--- src/rtl/sum_select_pkg.sv ---
// sum_select_pkg: shared types and the result-resolve helper for sum_select_unit.
//   WIDTH        - operand/result width; bit 0 is MSB ([0:WIDTH-1]), matching the adder slice.
//   res_t        - resolved result {mag, sign, zero, ovf}.
//   skid_state_t - occupancy of the 2-entry output skid buffer.
//   resolve()    - turns the adder's dual outputs into magnitude/sign or sum/overflow.
package sum_select_pkg;

    localparam int unsigned WIDTH = 8;

    typedef struct packed {
        logic [0:WIDTH-1] mag;
        logic             sign;
        logic             zero;
        logic             ovf;
    } res_t;

    typedef enum logic [1:0] {
        EMPTY,
        ONE,
        TWO
    } skid_state_t;

    // In subtract mode a missing carry-out means A < B, so the magnitude is taken
    // from the inverted-sum path. Zero is never reported as negative.
    function automatic res_t resolve(input logic             sub,
                                     input logic [0:WIDTH-1] s,
                                     input logic [0:WIDTH-1] s_invert,
                                     input logic             c_out1);
        res_t r;
        r.mag  = s;
        r.sign = 1'b0;
        r.ovf  = 1'b0;
        if (!sub) begin
            r.ovf = c_out1;
        end else if (!c_out1) begin
            r.mag  = s_invert;
            r.sign = 1'b1;
        end
        r.zero = (r.mag == '0);
        if (r.zero) begin
            r.sign = 1'b0;
        end
        return r;
    endfunction

endpackage

--- src/rtl/sum_select_unit_if.sv ---
// sum_select_unit_if: input handshake, adder-slice data, output result bus and status.
//   slave  - the unit's view (takes adder results, drives result bus and status).
//   master - the environment's view (drives adder results, consumes result bus).
interface sum_select_unit_if #(
    parameter int unsigned width     = sum_select_pkg::WIDTH,
    parameter int unsigned cnt_width = 16
);
    logic                 in_valid;
    logic                 in_ready;
    logic                 sub;
    logic [0:width-1]     s;
    logic [0:width-1]     s_invert;
    logic                 c_out1;
    logic                 c_out2;
    logic                 out_valid;
    logic                 out_ready;
    logic [0:width-1]     mag;
    logic                 sign;
    logic                 zero;
    logic                 ovf;
    logic                 ovf_sticky;
    logic                 clr;
    logic [cnt_width-1:0] txn_cnt;

    modport slave (
        input  in_valid, sub, s, s_invert, c_out1, c_out2, out_ready, clr,
        output in_ready, out_valid, mag, sign, zero, ovf, ovf_sticky, txn_cnt
    );

    modport master (
        output in_valid, sub, s, s_invert, c_out1, c_out2, out_ready, clr,
        input  in_ready, out_valid, mag, sign, zero, ovf, ovf_sticky, txn_cnt
    );
endinterface

--- src/rtl/sum_skid_buffer.sv ---
// sum_skid_buffer: generic 2-entry valid/ready buffer, strict FIFO order.
//   clk, rst_n              - clock, asynchronous active-low reset.
//   i_in_valid/o_in_ready   - upstream handshake; o_in_ready is a flop, low only when full.
//   i_in_data               - upstream payload.
//   o_out_valid/i_out_ready - downstream handshake; o_out_valid is a flop.
//   o_out_data              - head entry; held stable while stalled, cleared only by reset.
module sum_skid_buffer
    import sum_select_pkg::*;
#(
    parameter int unsigned DataWidth = 8
) (
    input  logic                 clk,
    input  logic                 rst_n,
    input  logic                 i_in_valid,
    output logic                 o_in_ready,
    input  logic [DataWidth-1:0] i_in_data,
    output logic                 o_out_valid,
    input  logic                 i_out_ready,
    output logic [DataWidth-1:0] o_out_data
);

    skid_state_t          r_state;
    logic                 r_in_ready;
    logic                 r_out_valid;
    logic [DataWidth-1:0] r_head;
    logic [DataWidth-1:0] r_skid;
    logic                 w_acc;
    logic                 w_xfer;

    assign w_acc  = i_in_valid & r_in_ready;
    assign w_xfer = r_out_valid & i_out_ready;

    always_ff @(posedge clk or negedge rst_n) begin
        if (!rst_n) begin
            r_state     <= EMPTY;
            r_in_ready  <= 1'b1;
            r_out_valid <= 1'b0;
            r_head      <= '0;
            r_skid      <= '0;
        end else begin
            unique case (r_state)
                EMPTY: begin
                    if (w_acc) begin
                        r_head      <= i_in_data;
                        r_out_valid <= 1'b1;
                        r_state     <= ONE;
                    end
                end
                ONE: begin
                    if (w_acc && !w_xfer) begin
                        r_skid     <= i_in_data;
                        r_in_ready <= 1'b0;
                        r_state    <= TWO;
                    end else if (w_acc && w_xfer) begin
                        r_head <= i_in_data;
                    end else if (w_xfer) begin
                        r_out_valid <= 1'b0;
                        r_state     <= EMPTY;
                    end
                end
                TWO: begin
                    // in_ready is low here, so only a drain can happen.
                    if (w_xfer) begin
                        r_head     <= r_skid;
                        r_in_ready <= 1'b1;
                        r_state    <= ONE;
                    end
                end
                default: begin
                    r_in_ready  <= 1'b1;
                    r_out_valid <= 1'b0;
                    r_state     <= EMPTY;
                end
            endcase
        end
    end

    assign o_in_ready  = r_in_ready;
    assign o_out_valid = r_out_valid;
    assign o_out_data  = r_head;

endmodule

--- src/rtl/sum_select_unit.sv ---
// sum_select_unit: registered consumer of the dual-output carry-select adder slice.
//   clk, rst_n - clock, asynchronous active-low reset.
//   bus        - slave side of sum_select_unit_if: adder results in (in_valid/in_ready,
//                sub, s, s_invert, c_out1, c_out2), resolved result out (out_valid/out_ready,
//                mag, sign, zero, ovf), status (ovf_sticky, txn_cnt) and synchronous clr.
// width must equal sum_select_pkg::WIDTH since res_t is sized by the package.
module sum_select_unit
    import sum_select_pkg::*;
#(
    parameter int unsigned width     = WIDTH,
    parameter int unsigned cnt_width = 16
) (
    input  logic             clk,
    input  logic             rst_n,
    sum_select_unit_if.slave bus
);

    logic [0:width-1]     w_s;
    logic [0:width-1]     w_s_invert;
    res_t                 w_res;
    res_t                 w_head;
    logic                 w_in_ready;
    logic                 w_out_valid;
    logic                 w_xfer;
    logic                 r_ovf_sticky;
    logic [cnt_width-1:0] r_txn_cnt;

    assign w_s        = bus.s;
    assign w_s_invert = bus.s_invert;
    assign w_res      = resolve(bus.sub, w_s, w_s_invert, bus.c_out1);
    assign w_xfer     = w_out_valid & bus.out_ready;

    sum_skid_buffer #(
        .DataWidth($bits(res_t))
    ) u_skid (
        .clk        (clk),
        .rst_n      (rst_n),
        .i_in_valid (bus.in_valid),
        .o_in_ready (w_in_ready),
        .i_in_data  (w_res),
        .o_out_valid(w_out_valid),
        .i_out_ready(bus.out_ready),
        .o_out_data (w_head)
    );

    // clr has priority: a result transferred in the clearing cycle is neither
    // counted nor recorded in the sticky flag.
    always_ff @(posedge clk or negedge rst_n) begin
        if (!rst_n) begin
            r_ovf_sticky <= 1'b0;
            r_txn_cnt    <= '0;
        end else if (bus.clr) begin
            r_ovf_sticky <= 1'b0;
            r_txn_cnt    <= '0;
        end else if (w_xfer) begin
            r_txn_cnt <= r_txn_cnt + cnt_width'(1);
            if (w_head.ovf) begin
                r_ovf_sticky <= 1'b1;
            end
        end
    end

    // A subtract result must come with exactly one of the two carry-outs set.
    always_ff @(posedge clk) begin
        if (rst_n && bus.in_valid && w_in_ready && bus.sub) begin
            assert (bus.c_out1 ^ bus.c_out2);
        end
    end

    assign bus.in_ready   = w_in_ready;
    assign bus.out_valid  = w_out_valid;
    assign bus.mag        = w_head.mag;
    assign bus.sign       = w_head.sign;
    assign bus.zero       = w_head.zero;
    assign bus.ovf        = w_head.ovf;
    assign bus.ovf_sticky = r_ovf_sticky;
    assign bus.txn_cnt    = r_txn_cnt;

endmodule

--- src/flat_wrapper.sv ---
// flat-port wrapper written by rule: the top's interface ports become plain ports
module sum_select_unit_flat import sum_select_pkg::*;
#(
    parameter int unsigned width     = WIDTH,
    parameter int unsigned cnt_width = 16
)
  (clk, rst_n, bus_in_valid, bus_sub, bus_s, bus_s_invert, bus_c_out1, bus_c_out2, bus_out_ready, bus_clr, bus_in_ready, bus_out_valid, bus_mag, bus_sign, bus_zero, bus_ovf, bus_ovf_sticky, bus_txn_cnt);
  sum_select_unit_if #(.width(width), .cnt_width(cnt_width)) bus_i ();
  input  logic clk;
  input  logic rst_n;
  input wire logic [$bits(bus_i.in_valid)-1:0] bus_in_valid;
  input wire logic [$bits(bus_i.sub)-1:0] bus_sub;
  input wire logic [$bits(bus_i.s)-1:0] bus_s;
  input wire logic [$bits(bus_i.s_invert)-1:0] bus_s_invert;
  input wire logic [$bits(bus_i.c_out1)-1:0] bus_c_out1;
  input wire logic [$bits(bus_i.c_out2)-1:0] bus_c_out2;
  input wire logic [$bits(bus_i.out_ready)-1:0] bus_out_ready;
  input wire logic [$bits(bus_i.clr)-1:0] bus_clr;
  output wire logic [$bits(bus_i.in_ready)-1:0] bus_in_ready;
  output wire logic [$bits(bus_i.out_valid)-1:0] bus_out_valid;
  output wire logic [$bits(bus_i.mag)-1:0] bus_mag;
  output wire logic [$bits(bus_i.sign)-1:0] bus_sign;
  output wire logic [$bits(bus_i.zero)-1:0] bus_zero;
  output wire logic [$bits(bus_i.ovf)-1:0] bus_ovf;
  output wire logic [$bits(bus_i.ovf_sticky)-1:0] bus_ovf_sticky;
  output wire logic [$bits(bus_i.txn_cnt)-1:0] bus_txn_cnt;
  assign bus_i.in_valid = bus_in_valid;
  assign bus_i.sub = bus_sub;
  assign bus_i.s = bus_s;
  assign bus_i.s_invert = bus_s_invert;
  assign bus_i.c_out1 = bus_c_out1;
  assign bus_i.c_out2 = bus_c_out2;
  assign bus_i.out_ready = bus_out_ready;
  assign bus_i.clr = bus_clr;
  assign bus_in_ready = bus_i.in_ready;
  assign bus_out_valid = bus_i.out_valid;
  assign bus_mag = bus_i.mag;
  assign bus_sign = bus_i.sign;
  assign bus_zero = bus_i.zero;
  assign bus_ovf = bus_i.ovf;
  assign bus_ovf_sticky = bus_i.ovf_sticky;
  assign bus_txn_cnt = bus_i.txn_cnt;
  sum_select_unit #(.width(width), .cnt_width(cnt_width)) u_core (.clk(clk), .rst_n(rst_n), .bus(bus_i));
endmodule
--- config.mk ---
export PLATFORM = asap7
export DESIGN_NAME = sum_select_unit_flat
export DESIGN_NICKNAME = d
export VERILOG_FILES = /design/src/rtl/sum_select_pkg.sv /design/src/rtl/sum_select_unit_if.sv /design/src/rtl/sum_skid_buffer.sv /design/src/rtl/sum_select_unit.sv /design/src/flat_wrapper.sv
export SDC_FILE = /design/constraint.sdc
export NUM_CORES = 1
export LEC_CHECK = 0
export ABC_AREA = 1
export BUFFER_PORTS_ARGS = -buffer_cell BUFx2_ASAP7_75t_R
export CORE_UTILIZATION = 58
export CORNER = WC
export CTS_CLUSTER_DIAMETER = 5
export DETAILED_ROUTE_END_ITERATION = 16
export GPL_TIMING_DRIVEN = 0
export PLACE_DENSITY_LB_ADDON = 0.12
export SLEW_MARGIN = 20
export SYNTH_ARGS = -nofsm -noshare
export SYNTH_HDL_FRONTEND = slang
export SYNTH_HIERARCHICAL = 1
export SYNTH_MINIMUM_KEEP_SIZE = 0
export SYNTH_SLANG_ARGS = --single-unit
--- constraint.sdc ---
# times in ps, capacitances in fF
create_clock -name clk -period 470 [get_ports clk]
set_clock_uncertainty 5 [all_clocks]
set_input_delay 23.5 -clock clk [delete_from_list [all_inputs] [get_ports clk]]
set_output_delay 23.5 -clock clk [all_outputs]
set_load 1 [all_outputs]
==> results of run 1 <==
-- cell usage in the layout, fill, tap and decap left out --
cell and count:
OR3x1 1, AND2x2 5, INVx1 36, AND4x1 3, INVx3 3, NOR2x1 32, BUFx2 78, BUFx3 1
NOR2x2 11, OR2x2 1, NAND3x1 1, AO22x1 1, NAND3x2 3, OAI21x1 44, BUFx12f 2, DFFASRHQNx1 43
OA21x2 4, AOI211x1 1, AND2x4 5, INVx2 9, AO21x2 1, AOI21x1 7, NAND2x1 47, BUFx8 1
AND3x1 6, AO21x1 33, BUFx10 1, TIEHIx1 43, AOI221x1 1, NAND2x2 6, NOR3x1 4, BUFx6f 6
INVx5 1
-- metrics by stage --
stage	worst slack [ps]	hold WS [ps]	cells	total power, mW	utilization
3_5_place_dp	72.4	46.4	474	0.281	0.705
3_3_place_gp	72.3	46.1	474	0.278	0.704
5_1_grt	41.1	3.07	503	0.344	0.738
4_1_cts	57.8	1.92	503	0.332	0.738
2_1_floorplan	88.5	-24.3	361	0.250	-
6_report	55.2	5.09	503	0.330	0.738
-- worst max-delay path: cells and delay by family (launching register included) --
| family | cells | cell delay (ps) |
|---|---|---|
| simple gates | 4 | 154 |
| flops | 1 | 122 |
| buf+inv | 2 | 67 |
| compound gates | 1 | 36 |
-- flip-flops by register name (all words and copies together) (netlist names) --
signal,cells
u_core/bus.ovf_sticky,1
u_core/u_skid/r_skid,11
u_core/u_skid/o_out_data,11
u_core/u_skid/o_out_valid,1
u_core/bus.txn_cnt,16
u_core/u_skid/r_state,2
u_core/u_skid/o_in_ready,1
-- report_power, final --
part | switching (mW) | internal, mW | leakage [nW]
logic | 0.0930 | 0.0691 | 444
clock network | 0.0278 | 0.0219 | 13.3
registers | 0.0153 | 0.102 | 89.5
-- kinds of logic (layout without fill, tap and decap cells) --
| group | count (synthesis) | after routing | share of synthesized area |
|---|---|---|---|
| compound gates | 92 | 92 | 0.228 |
| buf+inv | 58 | 138 | 0.0882 |
| flops | 43 | 43 | 0.376 |
| other cells | 2 | 43 | 0.00202 |
| simple gates | 125 | 125 | 0.306 |
-- area by class of cell --
type,instances,area (um^2),area share
Tap cell,62,1.81,0.0341
Clock inverter,1,0.0729,0.00137
Tie cell,43,1.88,0.0354
Inverter,48,2.35,0.0442
Timing Repair Buffer,72,5.34,0.101
Multi-Input combinational cell,217,23.1,0.435
Buffer,10,1.47,0.0278
Sequential cell,43,16.3,0.307
Clock buffer,7,0.744,0.0140
-- final timing paths --
path | slack (ps) | cells after the start | endpoint
max reg2reg | 55 | 7 | u_core/bus.txn_cnt[7]
max in group asynchronous | 372 | 6 | u_core/bus.txn_cnt[9]
min | 5 | 5 | u_core/u_skid/r_skid[0]
min reg2reg | 88 | 3 | u_core/u_skid/o_out_data[6]
min in group asynchronous | 17 | 6 | u_core/u_skid/o_in_ready
max | 55 | 7 | u_core/bus.txn_cnt[7]
-- per-layer routing --
layer  vias up  GRT usage  routed length (um)
M7           -          0                   0
M6           0          0                   0
M5           0     0.0281                  33
M4          36     0.0220                  81
M3         183      0.174                 362
M2        1720      0.220                 300
M1        1210          -                   -
==> summary.md, run 1 <==
| Metric | Value |
|---|---|
| Final min period | 415 ps |
| MaxCap Viol Count | 0 |
| WP data arrival | 466 ps |
| Mapped Cells | 320 |
| WP data required | 521 ps |
| Max_slew headroom | 0.603 |
| CTS H-tree depth | 2 |
| CTS buffer count | 5 |
| Fmax | 2.41 GHz |
| GRT Overall Usage | 0.0905 |
| Fillers | 401 |
| Leakage power | 546 nW |
| Worst skew pair latency | 83 ps |
| Die ar. | 113 um^2 |
| Synth Flop Type | DFFASRHQNx1 |
| Core area | 71.9 um^2 |
| IO buf count | 51 |
| Initial Util | 0.603 |
| Largest net degree at the start of global routing | 43 |
| Tcrit/Tclk final | 0.883 |
| Vias post-DR | 3,149 |
| Residual DRC | 0 |
| GP Congestion | 0.548 |
| CP startpoint | u_core/u_skid/o_out_valid |
| Antenna diodes | 0 |
| Worst vdd ir | 2460 uV |
| Ports | 54 |
| Nets | 464 |
| Yosys top cell area share | 0.376 |
| Root Driver | BUFx2 |
| 1st-pass router iterations | 2 |
| Most frequent cell after synthesis | NAND2x1 |
| Clk slew on worst S/H paths | 63 ps |
| Ys Warns | 34 |
| Post-CTS Hold Fix Bufs | 21 |
| First-pass GRT wire length | 1330 um |
| List of most frequent post-synthesis cells | NAND2x1, OAI21x1, DFFASRHQNx1, INVx1, AO21x1 |
| Setup bufs post-CTS | 0 |
| Post-synth cell types | 30 |
| Worst setup SP type | register |
| Vias in the first global route | 2,957 |
| RR Startpoint | u_core/u_skid/o_out_valid |
| Detailed Route Iter0 Violations | 87 |
| Height of the die | 10.6 um |
| Average routed wire per standard cell | 1.55 um |
| Outcome | complete, no violations |
| Worst path cell trace | INVx1 -> NAND2x2 -> AND2x4 -> INVx3 -> NAND2x2 -> OA21x2 -> AND2x4 |
| Worst-margin pin slew | 127 ps |
| Worst hold start | bus_sub |
| Worst Hold Class | input port to register |
| Dpl cell area | 50.6 um^2 |
| Area Growth Syn to Fin | 22.5% |
| Layout cell share with drive strength beyond 1 | 0.313 |
| Die width | 10.6 um |
| Final Hold Viols | 0 |
| Crit path max fanout | 8 |
| Syn_area_per_cell | 0.135 um^2 |
| Routed vias/inst | 6.26 |
| RSZ-0062 raised after global routing | false |
| PwrDens | 6220 mW/mm^2 |
| Setup crit end kind | register |
| CP max-delay cell | DFFASRHQNx1 |
| Asr flop ratio synth | 1.00 |
| CP peak stage delay | 122 ps |
| Syn Std Cell Area | 43.3 um^2 |
| Register area share after synthesis | 0.376 |
| Num rows | 31 |
| Post-route ant nets | 0 |
| Finish-stage setup viols | 0 |
| #FFs+latches synth | 43 |
| Area leader, netlist | DFFASRHQNx1 |
| Clk buf depth | 2 |
| Sink Count | 43 |
| Fin. max-slew vios | 0 |
| DRT Wirelength | 778 um |
| CTS tree | built |
| HPWL after DPL | 580 um |
| Synth area leaders | DFFASRHQNx1, OAI21x1, NAND2x1 |
| GRT overflow | 0 |
| Crit path kind | register to register |
| Setup TNS | 0 ps |
| Final instance area | 53.1 um^2 |
No activity file was read; power rests on OpenSTA's default activity.
==> run 2, diff against run 1 <==
Settings changed: ABC_AREA 1 to unset, CORE_UTILIZATION 58 to 56, RECOVER_POWER set to 25.
==> summary.md, run 2 <==
| Metric | Value |
|---|---|
| Outcome | complete, no violations |
| MaxCap Viol Count | 0 (unchanged) |
| DRT Wirelength | 741 um (-4.8%) |
| Routed vias/inst | 6.64 (+6.1%) |
| List of most frequent post-synthesis cells | INVx1, DFFASRHQNx1, AND3x1, AO21x1 |
| Vias in the first global route | 2,739 (-7.4%) |
| Post-synth cell types | 30 (unchanged) |
| Final Hold Viols | 0 (unchanged) |
| Ports | 54 (unchanged) |
| Antenna diodes | 0 (unchanged) |
| Detailed Route Iter0 Violations | 103 (+18%) |
| Sink Count | 43 (unchanged) |
| Synth Flop Type | DFFASRHQNx1 |
| HPWL after DPL | 553 um (-4.6%) |
| CTS buffer count | 5 (unchanged) |
| Post-route ant nets | 0 (unchanged) |
| Vias post-DR | 3,016 (-4.2%) |
| CTS tree | built |
| RSZ-0062 raised after global routing | false |
| Yosys top cell area share | 0.441 (+0.0649) |
| Max reg flops | 16 (unchanged) |
| Most frequent cell after synthesis | INVx1 |
| Crit path max fanout | 9 (+1) |
| DR WL M3 | 339 um (-6.4%) |
| Height of the die | 10.1 um (-4.9%) |
| Finish-stage setup viols | 0 (unchanged) |
| GP Congestion | 0.559 (+2.0%) |
| Most common cell after layout, fill and taps aside | BUFx2 |
| Syn_area_per_cell | 0.130 um^2 (-4.2%) |
| Commonest cells after routing, fill and taps aside | BUFx2, INVx1, DFFASRHQNx1, TIEHIx1, AND3x1 |
| Final min period | 452 ps (+37.5 ps) |
| Root Driver | BUFx2 |
| Mapped Cells | 285 (-11%) |
| Layout cell share with drive strength beyond 1 | 0.341 (+0.0280) |
| CTS H-tree depth | 2 (unchanged) |
| Initial Util | 0.586 (-0.0164) |
| CP peak stage delay | 124 ps (about the same) |
| Worst vdd ir | 1600 uV (-35%) |
| Fin. max-slew vios | 0 (unchanged) |
| Placed Cells | 436 (-8.0%) |
| Crit path kind | register to register |
| First-pass GRT wire length | 1220 um (-8.0%) |
| CP max-delay cell | DFFASRHQNx1 |
| Average routed wire per standard cell | 1.63 um (+5.5%) |
| Worst Path Buf+Inv | 2 (unchanged) |
| #FFs+latches synth | 43 (unchanged) |
| Area Growth Syn to Fin | 23.9% |
| Non-Filler Instances | 454 (-9.7%) |
| WP data arrival | 500 ps (+34 ps) |
| Setup crit end kind | register |
| Worst setup SP type | register |
| Asr flop ratio synth | 1.00 (unchanged) |
| Register area share after synthesis | 0.441 (+0.0649) |
| Die ar. | 102 um^2 (-9.5%) |
| Fmax | 2.21 GHz (-8.3%) |
| PwrDens | 4640 mW/mm^2 (-25%) |
| Worst-margin pin slew | 288 ps (+161 ps) |
| Clk buf depth | 2 (unchanged) |
| Leakage power | 496 nW (-9.2%) |
| Worst path cell trace | INVx1 -> NAND2x1 -> OR5x1 -> BUFx3 -> OR3x1 -> AOI21x1 |
| WP data required | 518 ps (-3 ps) |
| Die width | 10.1 um (-4.9%) |
| Setup TNS | 0 ps (unchanged) |
| Clk slew on worst S/H paths | 57 ps (-6 ps) |
| Max layer used | M5 |
| Core area | 63.0 um^2 (-12%) |
| Ys Warns | 34 (unchanged) |
| DRT M2 WL | 265 um (-12%) |
| Area leader, netlist | DFFASRHQNx1 |
| GRT overflow | 0 (unchanged) |
| Synth area leaders | DFFASRHQNx1, AND3x1, AO21x1 |
| GRT Overall Usage | 0.0922 (+0.00166) |
| Residual DRC | 0 (unchanged) |
| IO buf count | 52 (+2.0%) |
| Worst Hold Class | input port to register |
| Syn Std Cell Area | 36.9 um^2 (-15%) |
| Nets | 420 (-9.5%) |
| 1st-pass router iterations | 2 (unchanged) |
| Tcrit/Tclk final | 0.962 (+0.0798) |
| Worst skew pair latency | 80 ps (-3 ps) |
| Max_slew headroom | 0.101 (-0.502) |
| Num rows | 29 (-6.5%) |
| M4 wire len | 111 um (+37%) |
| Final worst slack | 17.7 ps (-37.5 ps) |
| Largest net degree at the start of global routing | 43 (unchanged) |
| Place WS | 30.3 ps (-42.0 ps) |
| CP top delay family | simple AND/OR/NAND/NOR gates |
[run 2: worst paths after layout]
kind                                      startpoint                        to  slack [ps]  cells past startpoint
max reg2reg                u_core/u_skid/o_out_valid    u_core/bus.txn_cnt[14]          18                      6
min                                     bus_in_valid  u_core/u_skid/o_in_ready           2                      4
min in group asynchronous                      rst_n  u_core/u_skid/o_in_ready          22                      6
max in group asynchronous                      rst_n   u_core/u_skid/r_skid[8]         281                      6
max                        u_core/u_skid/o_out_valid    u_core/bus.txn_cnt[14]          18                      6
min reg2reg                  u_core/u_skid/r_skid[9]   u_core/u_skid/r_skid[9]          97                      2
[run 2: cells by family after synthesis]
family | share of synthesized area
and+or+nand+nor | 0.235
AOI/OAI and AO/OA | 0.204
buffers and inverters | 0.0955
DFF | 0.441
xor gates and xnor gates | 0.0221
other | 0.00237
[run 2: cell type report]
type                            instances  area, um^2
Fill cell                             382        17.2
Multi-Input combinational cell        176        17.0
Sequential cell                        43        16.3
Timing Repair Buffer                   63        4.59
Inverter                               47        2.11
Tie cell                               43        1.88
Tap cell                               58        1.69
Buffer                                 17        1.41
Clock buffer                            7       0.744
[run 2: layer usage]
metal | global-route usage | vias to the layer above
M7 | 0 | -
M6 | 0 | 0
M5 | 0.0266 | 0
M4 | 0.0345 | 28
M3 | 0.176 | 251
M2 | 0.216 | 1592
M1 | - | 1145
[run 2: power breakdown]
| part | switching, mW | internal (mW) |
|---|---|---|
| Combinational | 0.0312 | 0.0408 |
| Clock | 0.0258 | 0.0211 |
| Sequential | 0.00529 | 0.0878 |
| Total | 0.0623 | 0.150 |
[run 2: tightest hold or removal path, delay by kind of cell]
kind	cells	cell delay (ps)
buffers and inverters	2	51
AO/OA/AOI/OAI	2	44
[run 2: repair_timing]
action,4_1_cts,5_1_grt
hold buffers,11,0
hold endpoints to repair,52,0
setup buffers,0,0
[run 2: stage by stage]
stage / power [mW] / hold slack, ps / util / cell area, um^2
2_1_floorplan: 0.146 / -24.3 / - / 38.7
3_3_place_gp: 0.166 / 44.9 / 0.702 / 44.2
3_5_place_dp: 0.167 / 45.8 / 0.702 / 44.2
4_1_cts: 0.214 / 0.781 / 0.728 / 45.8
5_1_grt: 0.221 / 1.16 / 0.726 / 45.8
6_report: 0.212 / 2.33 / 0.726 / 45.8
==> run 3, diff against run 2 <==
Settings changed: BUFFER_PORTS_ARGS -buffer_cell BUFx2_ASAP7_75t_R to -buffer_cell BUFx4_ASAP7_75t_R.
==> summary.md, run 3 (synthesis gave the netlist of run 2 again) <==
| Metric | Value |
|---|---|
| GRT Overall Usage | 0.0946 (+0.00248) |
| PwrDens | 4680 mW/mm^2 (+0.74%) |
| Final Power | 0.221 mW (+3.9%) |
| CTS tree | built |
| WP data arrival | 501 ps (about the same) |
| Util after Layout | 0.749 (+0.0229) |
| Post-route ant nets | 0 (unchanged) |
| Clk buf depth | 2 (unchanged) |
| Area Growth Syn to Fin | 27.8% |
| Worst vdd ir | 1230 uV (-23%) |
| CTS buffer count | 5 (unchanged) |
| Max_slew headroom | 0.129 (+0.0283) |
| DRT M2 WL | 257 um (-3.0%) |
| Worst path cell trace | INVx1 -> NAND2x1 -> OR5x1 -> BUFx3 -> OR3x1 -> AOI21x1 |
| Max reg flops | 16 (unchanged) |
| Die width | 10.1 um (unchanged) |
| Vias post-DR | 2,989 (-0.90%) |
| CP peak stage delay | 125 ps (about the same) |
| Outcome | complete, no violations |
| 1st-pass router iterations | 4 (+2) |
| WP data required | 519 ps (about the same) |
| Leakage power | 557 nW (+12%) |
| RSZ-0062 raised after global routing | false |
| Residual DRC | 0 (unchanged) |
| Place WS | 33.6 ps (+3.30 ps) |
| Layout cell share with drive strength beyond 1 | 0.339 (-0.00167) |
| Crit path kind | register to register |
| Ports | 54 (unchanged) |
| Routed vias/inst | 6.60 (-0.68%) |
| First-pass GRT wire length | 1240 um (+1.9%) |
| Final instance area | 47.2 um^2 (+3.2%) |
| Core area | 63.0 um^2 (unchanged) |
| GRT overflow | 0 (unchanged) |
| CTS H-tree depth | 2 (unchanged) |
| GP Congestion | 0.560 (+0.23%) |
| HPWL after DPL | 555 um (+0.31%) |
| Worst skew pair latency | 81 ps (about the same) |
| Num rows | 29 (unchanged) |
| Worst-margin pin slew | 279 ps (-9.07 ps) |
| Antenna diodes | 0 (unchanged) |
| Setup crit end kind | register |
| Worst Hold Class | input port to register |
| DR WL M3 | 357 um (+5.3%) |
| Final Hold Viols | 0 (unchanged) |
| Largest net degree at the start of global routing | 43 (unchanged) |
| Die ar. | 102 um^2 (unchanged) |
| Detailed Route Iter0 Violations | 102 (-0.97%) |
| Finish-stage setup viols | 0 (unchanged) |
| Vias in the first global route | 2,752 (+0.47%) |
| Worst setup SP type | register |
| Height of the die | 10.1 um (unchanged) |
| Fmax | 2.21 GHz (about the same) |
| Final worst slack | 17.6 ps (-0.0757 ps) |
| IO buf count | 52 (unchanged) |
| DRT Wirelength | 748 um (+0.94%) |
| Clk slew on worst S/H paths | 59 ps (+2 ps) |
| Root Driver | BUFx2 |
| Final min period | 452 ps (+0.0757 ps) |
| Dpl cell area | 45.7 um^2 (+3.4%) |
| MaxCap Viol Count | 0 (unchanged) |
| CP top delay family | simple AND/OR/NAND/NOR gates |
| Nets | 419 (-0.24%) |
| Sink Count | 43 (unchanged) |
| Commonest cells after routing, fill and taps aside | BUFx4, INVx1, DFFASRHQNx1, TIEHIx1, AND3x1 |
| Setup TNS | 0 ps (unchanged) |
| CP max-delay cell | DFFASRHQNx1 |
| Initial Util | 0.586 (unchanged) |
| Fin. max-slew vios | 0 (unchanged) |
| Worst Path Buf+Inv | 2 (unchanged) |
| M4 wire len | 113 um (+1.8%) |
| Fillers | 340 (-11%) |
| Average routed wire per standard cell | 1.65 um (+1.2%) |
| Most common cell after layout, fill and taps aside | BUFx4 |
| Crit path max fanout | 9 (unchanged) |
| Tcrit/Tclk final | 0.963 (about the same) |
run 3: changes by cell type in the layout (fill, tap and decap cells not counted):
cell,change
BUFx4,+52
BUFx2,-53
run 3: final timing paths:
kind / startpoint / endpoint / slack [ps] / cells after the start
hold reg to reg: u_core/u_skid/r_skid[1] / u_core/u_skid/r_skid[1] / 95 / 2
hold / removal: bus_in_valid / u_core/u_skid/o_in_ready / 8 / 4
setup reg to reg: u_core/u_skid/o_out_valid / u_core/bus.txn_cnt[14] / 18 / 6
max in group asynchronous: rst_n / u_core/u_skid/o_out_data[0] / 297 / 5
setup / recovery: u_core/u_skid/o_out_valid / u_core/bus.txn_cnt[14] / 18 / 6
min in group asynchronous: rst_n / u_core/u_skid/o_in_ready / 15 / 5
run 3: stage by stage:
step | hold slack (ps) | std cells
final | 7.74 | 453
after global routing | 2.85 | 453
after CTS | 2.75 | 452
after detailed placement | 47.6 | 436
after global placement | 47.6 | 436
after floorplan | -24.3 | 326
run 3: final cells by class:
| cell class | instances | area [um^2] | area share |
|---|---|---|---|
| multi-input combinational | 176 | 17.0 | 0.361 |
| sequential | 43 | 16.3 | 0.345 |
| timing repair buffer | 62 | 6.04 | 0.128 |
| inverter | 47 | 2.11 | 0.0448 |
| tie | 43 | 1.88 | 0.0399 |
| tap | 58 | 1.69 | 0.0358 |
| buffer | 17 | 1.41 | 0.0300 |
| clock buffer | 7 | 0.744 | 0.0158 |
run 3: per-layer routing:
metal,GRT usage,vias up,share of wire
M7,0,-,0
M6,0,0,0
M5,0.0275,0,0.025
M4,0.0333,27,0.15
M3,0.185,236,0.48
M2,0.218,1583,0.34
M1,-,1143,-
run 3: repair_timing:
item                      in CTS  in global routing
hold buffers                   9                  1
hold endpoints to repair      51                  1
setup buffers                  0                  0
run 3: worst register-to-register path: stages, from the launching register on:
cell         delay [ps]
DFFASRHQNx1         125
INVx1                67
NAND2x1              38
OR5x1                74
BUFx3                43
OR3x1                54
AOI21x1              20
run 3: power by group:
part / total (mW) / internal [mW] / switching (mW)
Combinational: 0.0802 / 0.0486 / 0.0311
Clock: 0.0476 / 0.0211 / 0.0264
Sequential: 0.0931 / 0.0878 / 0.00525
Total: 0.221 / 0.158 / 0.0627
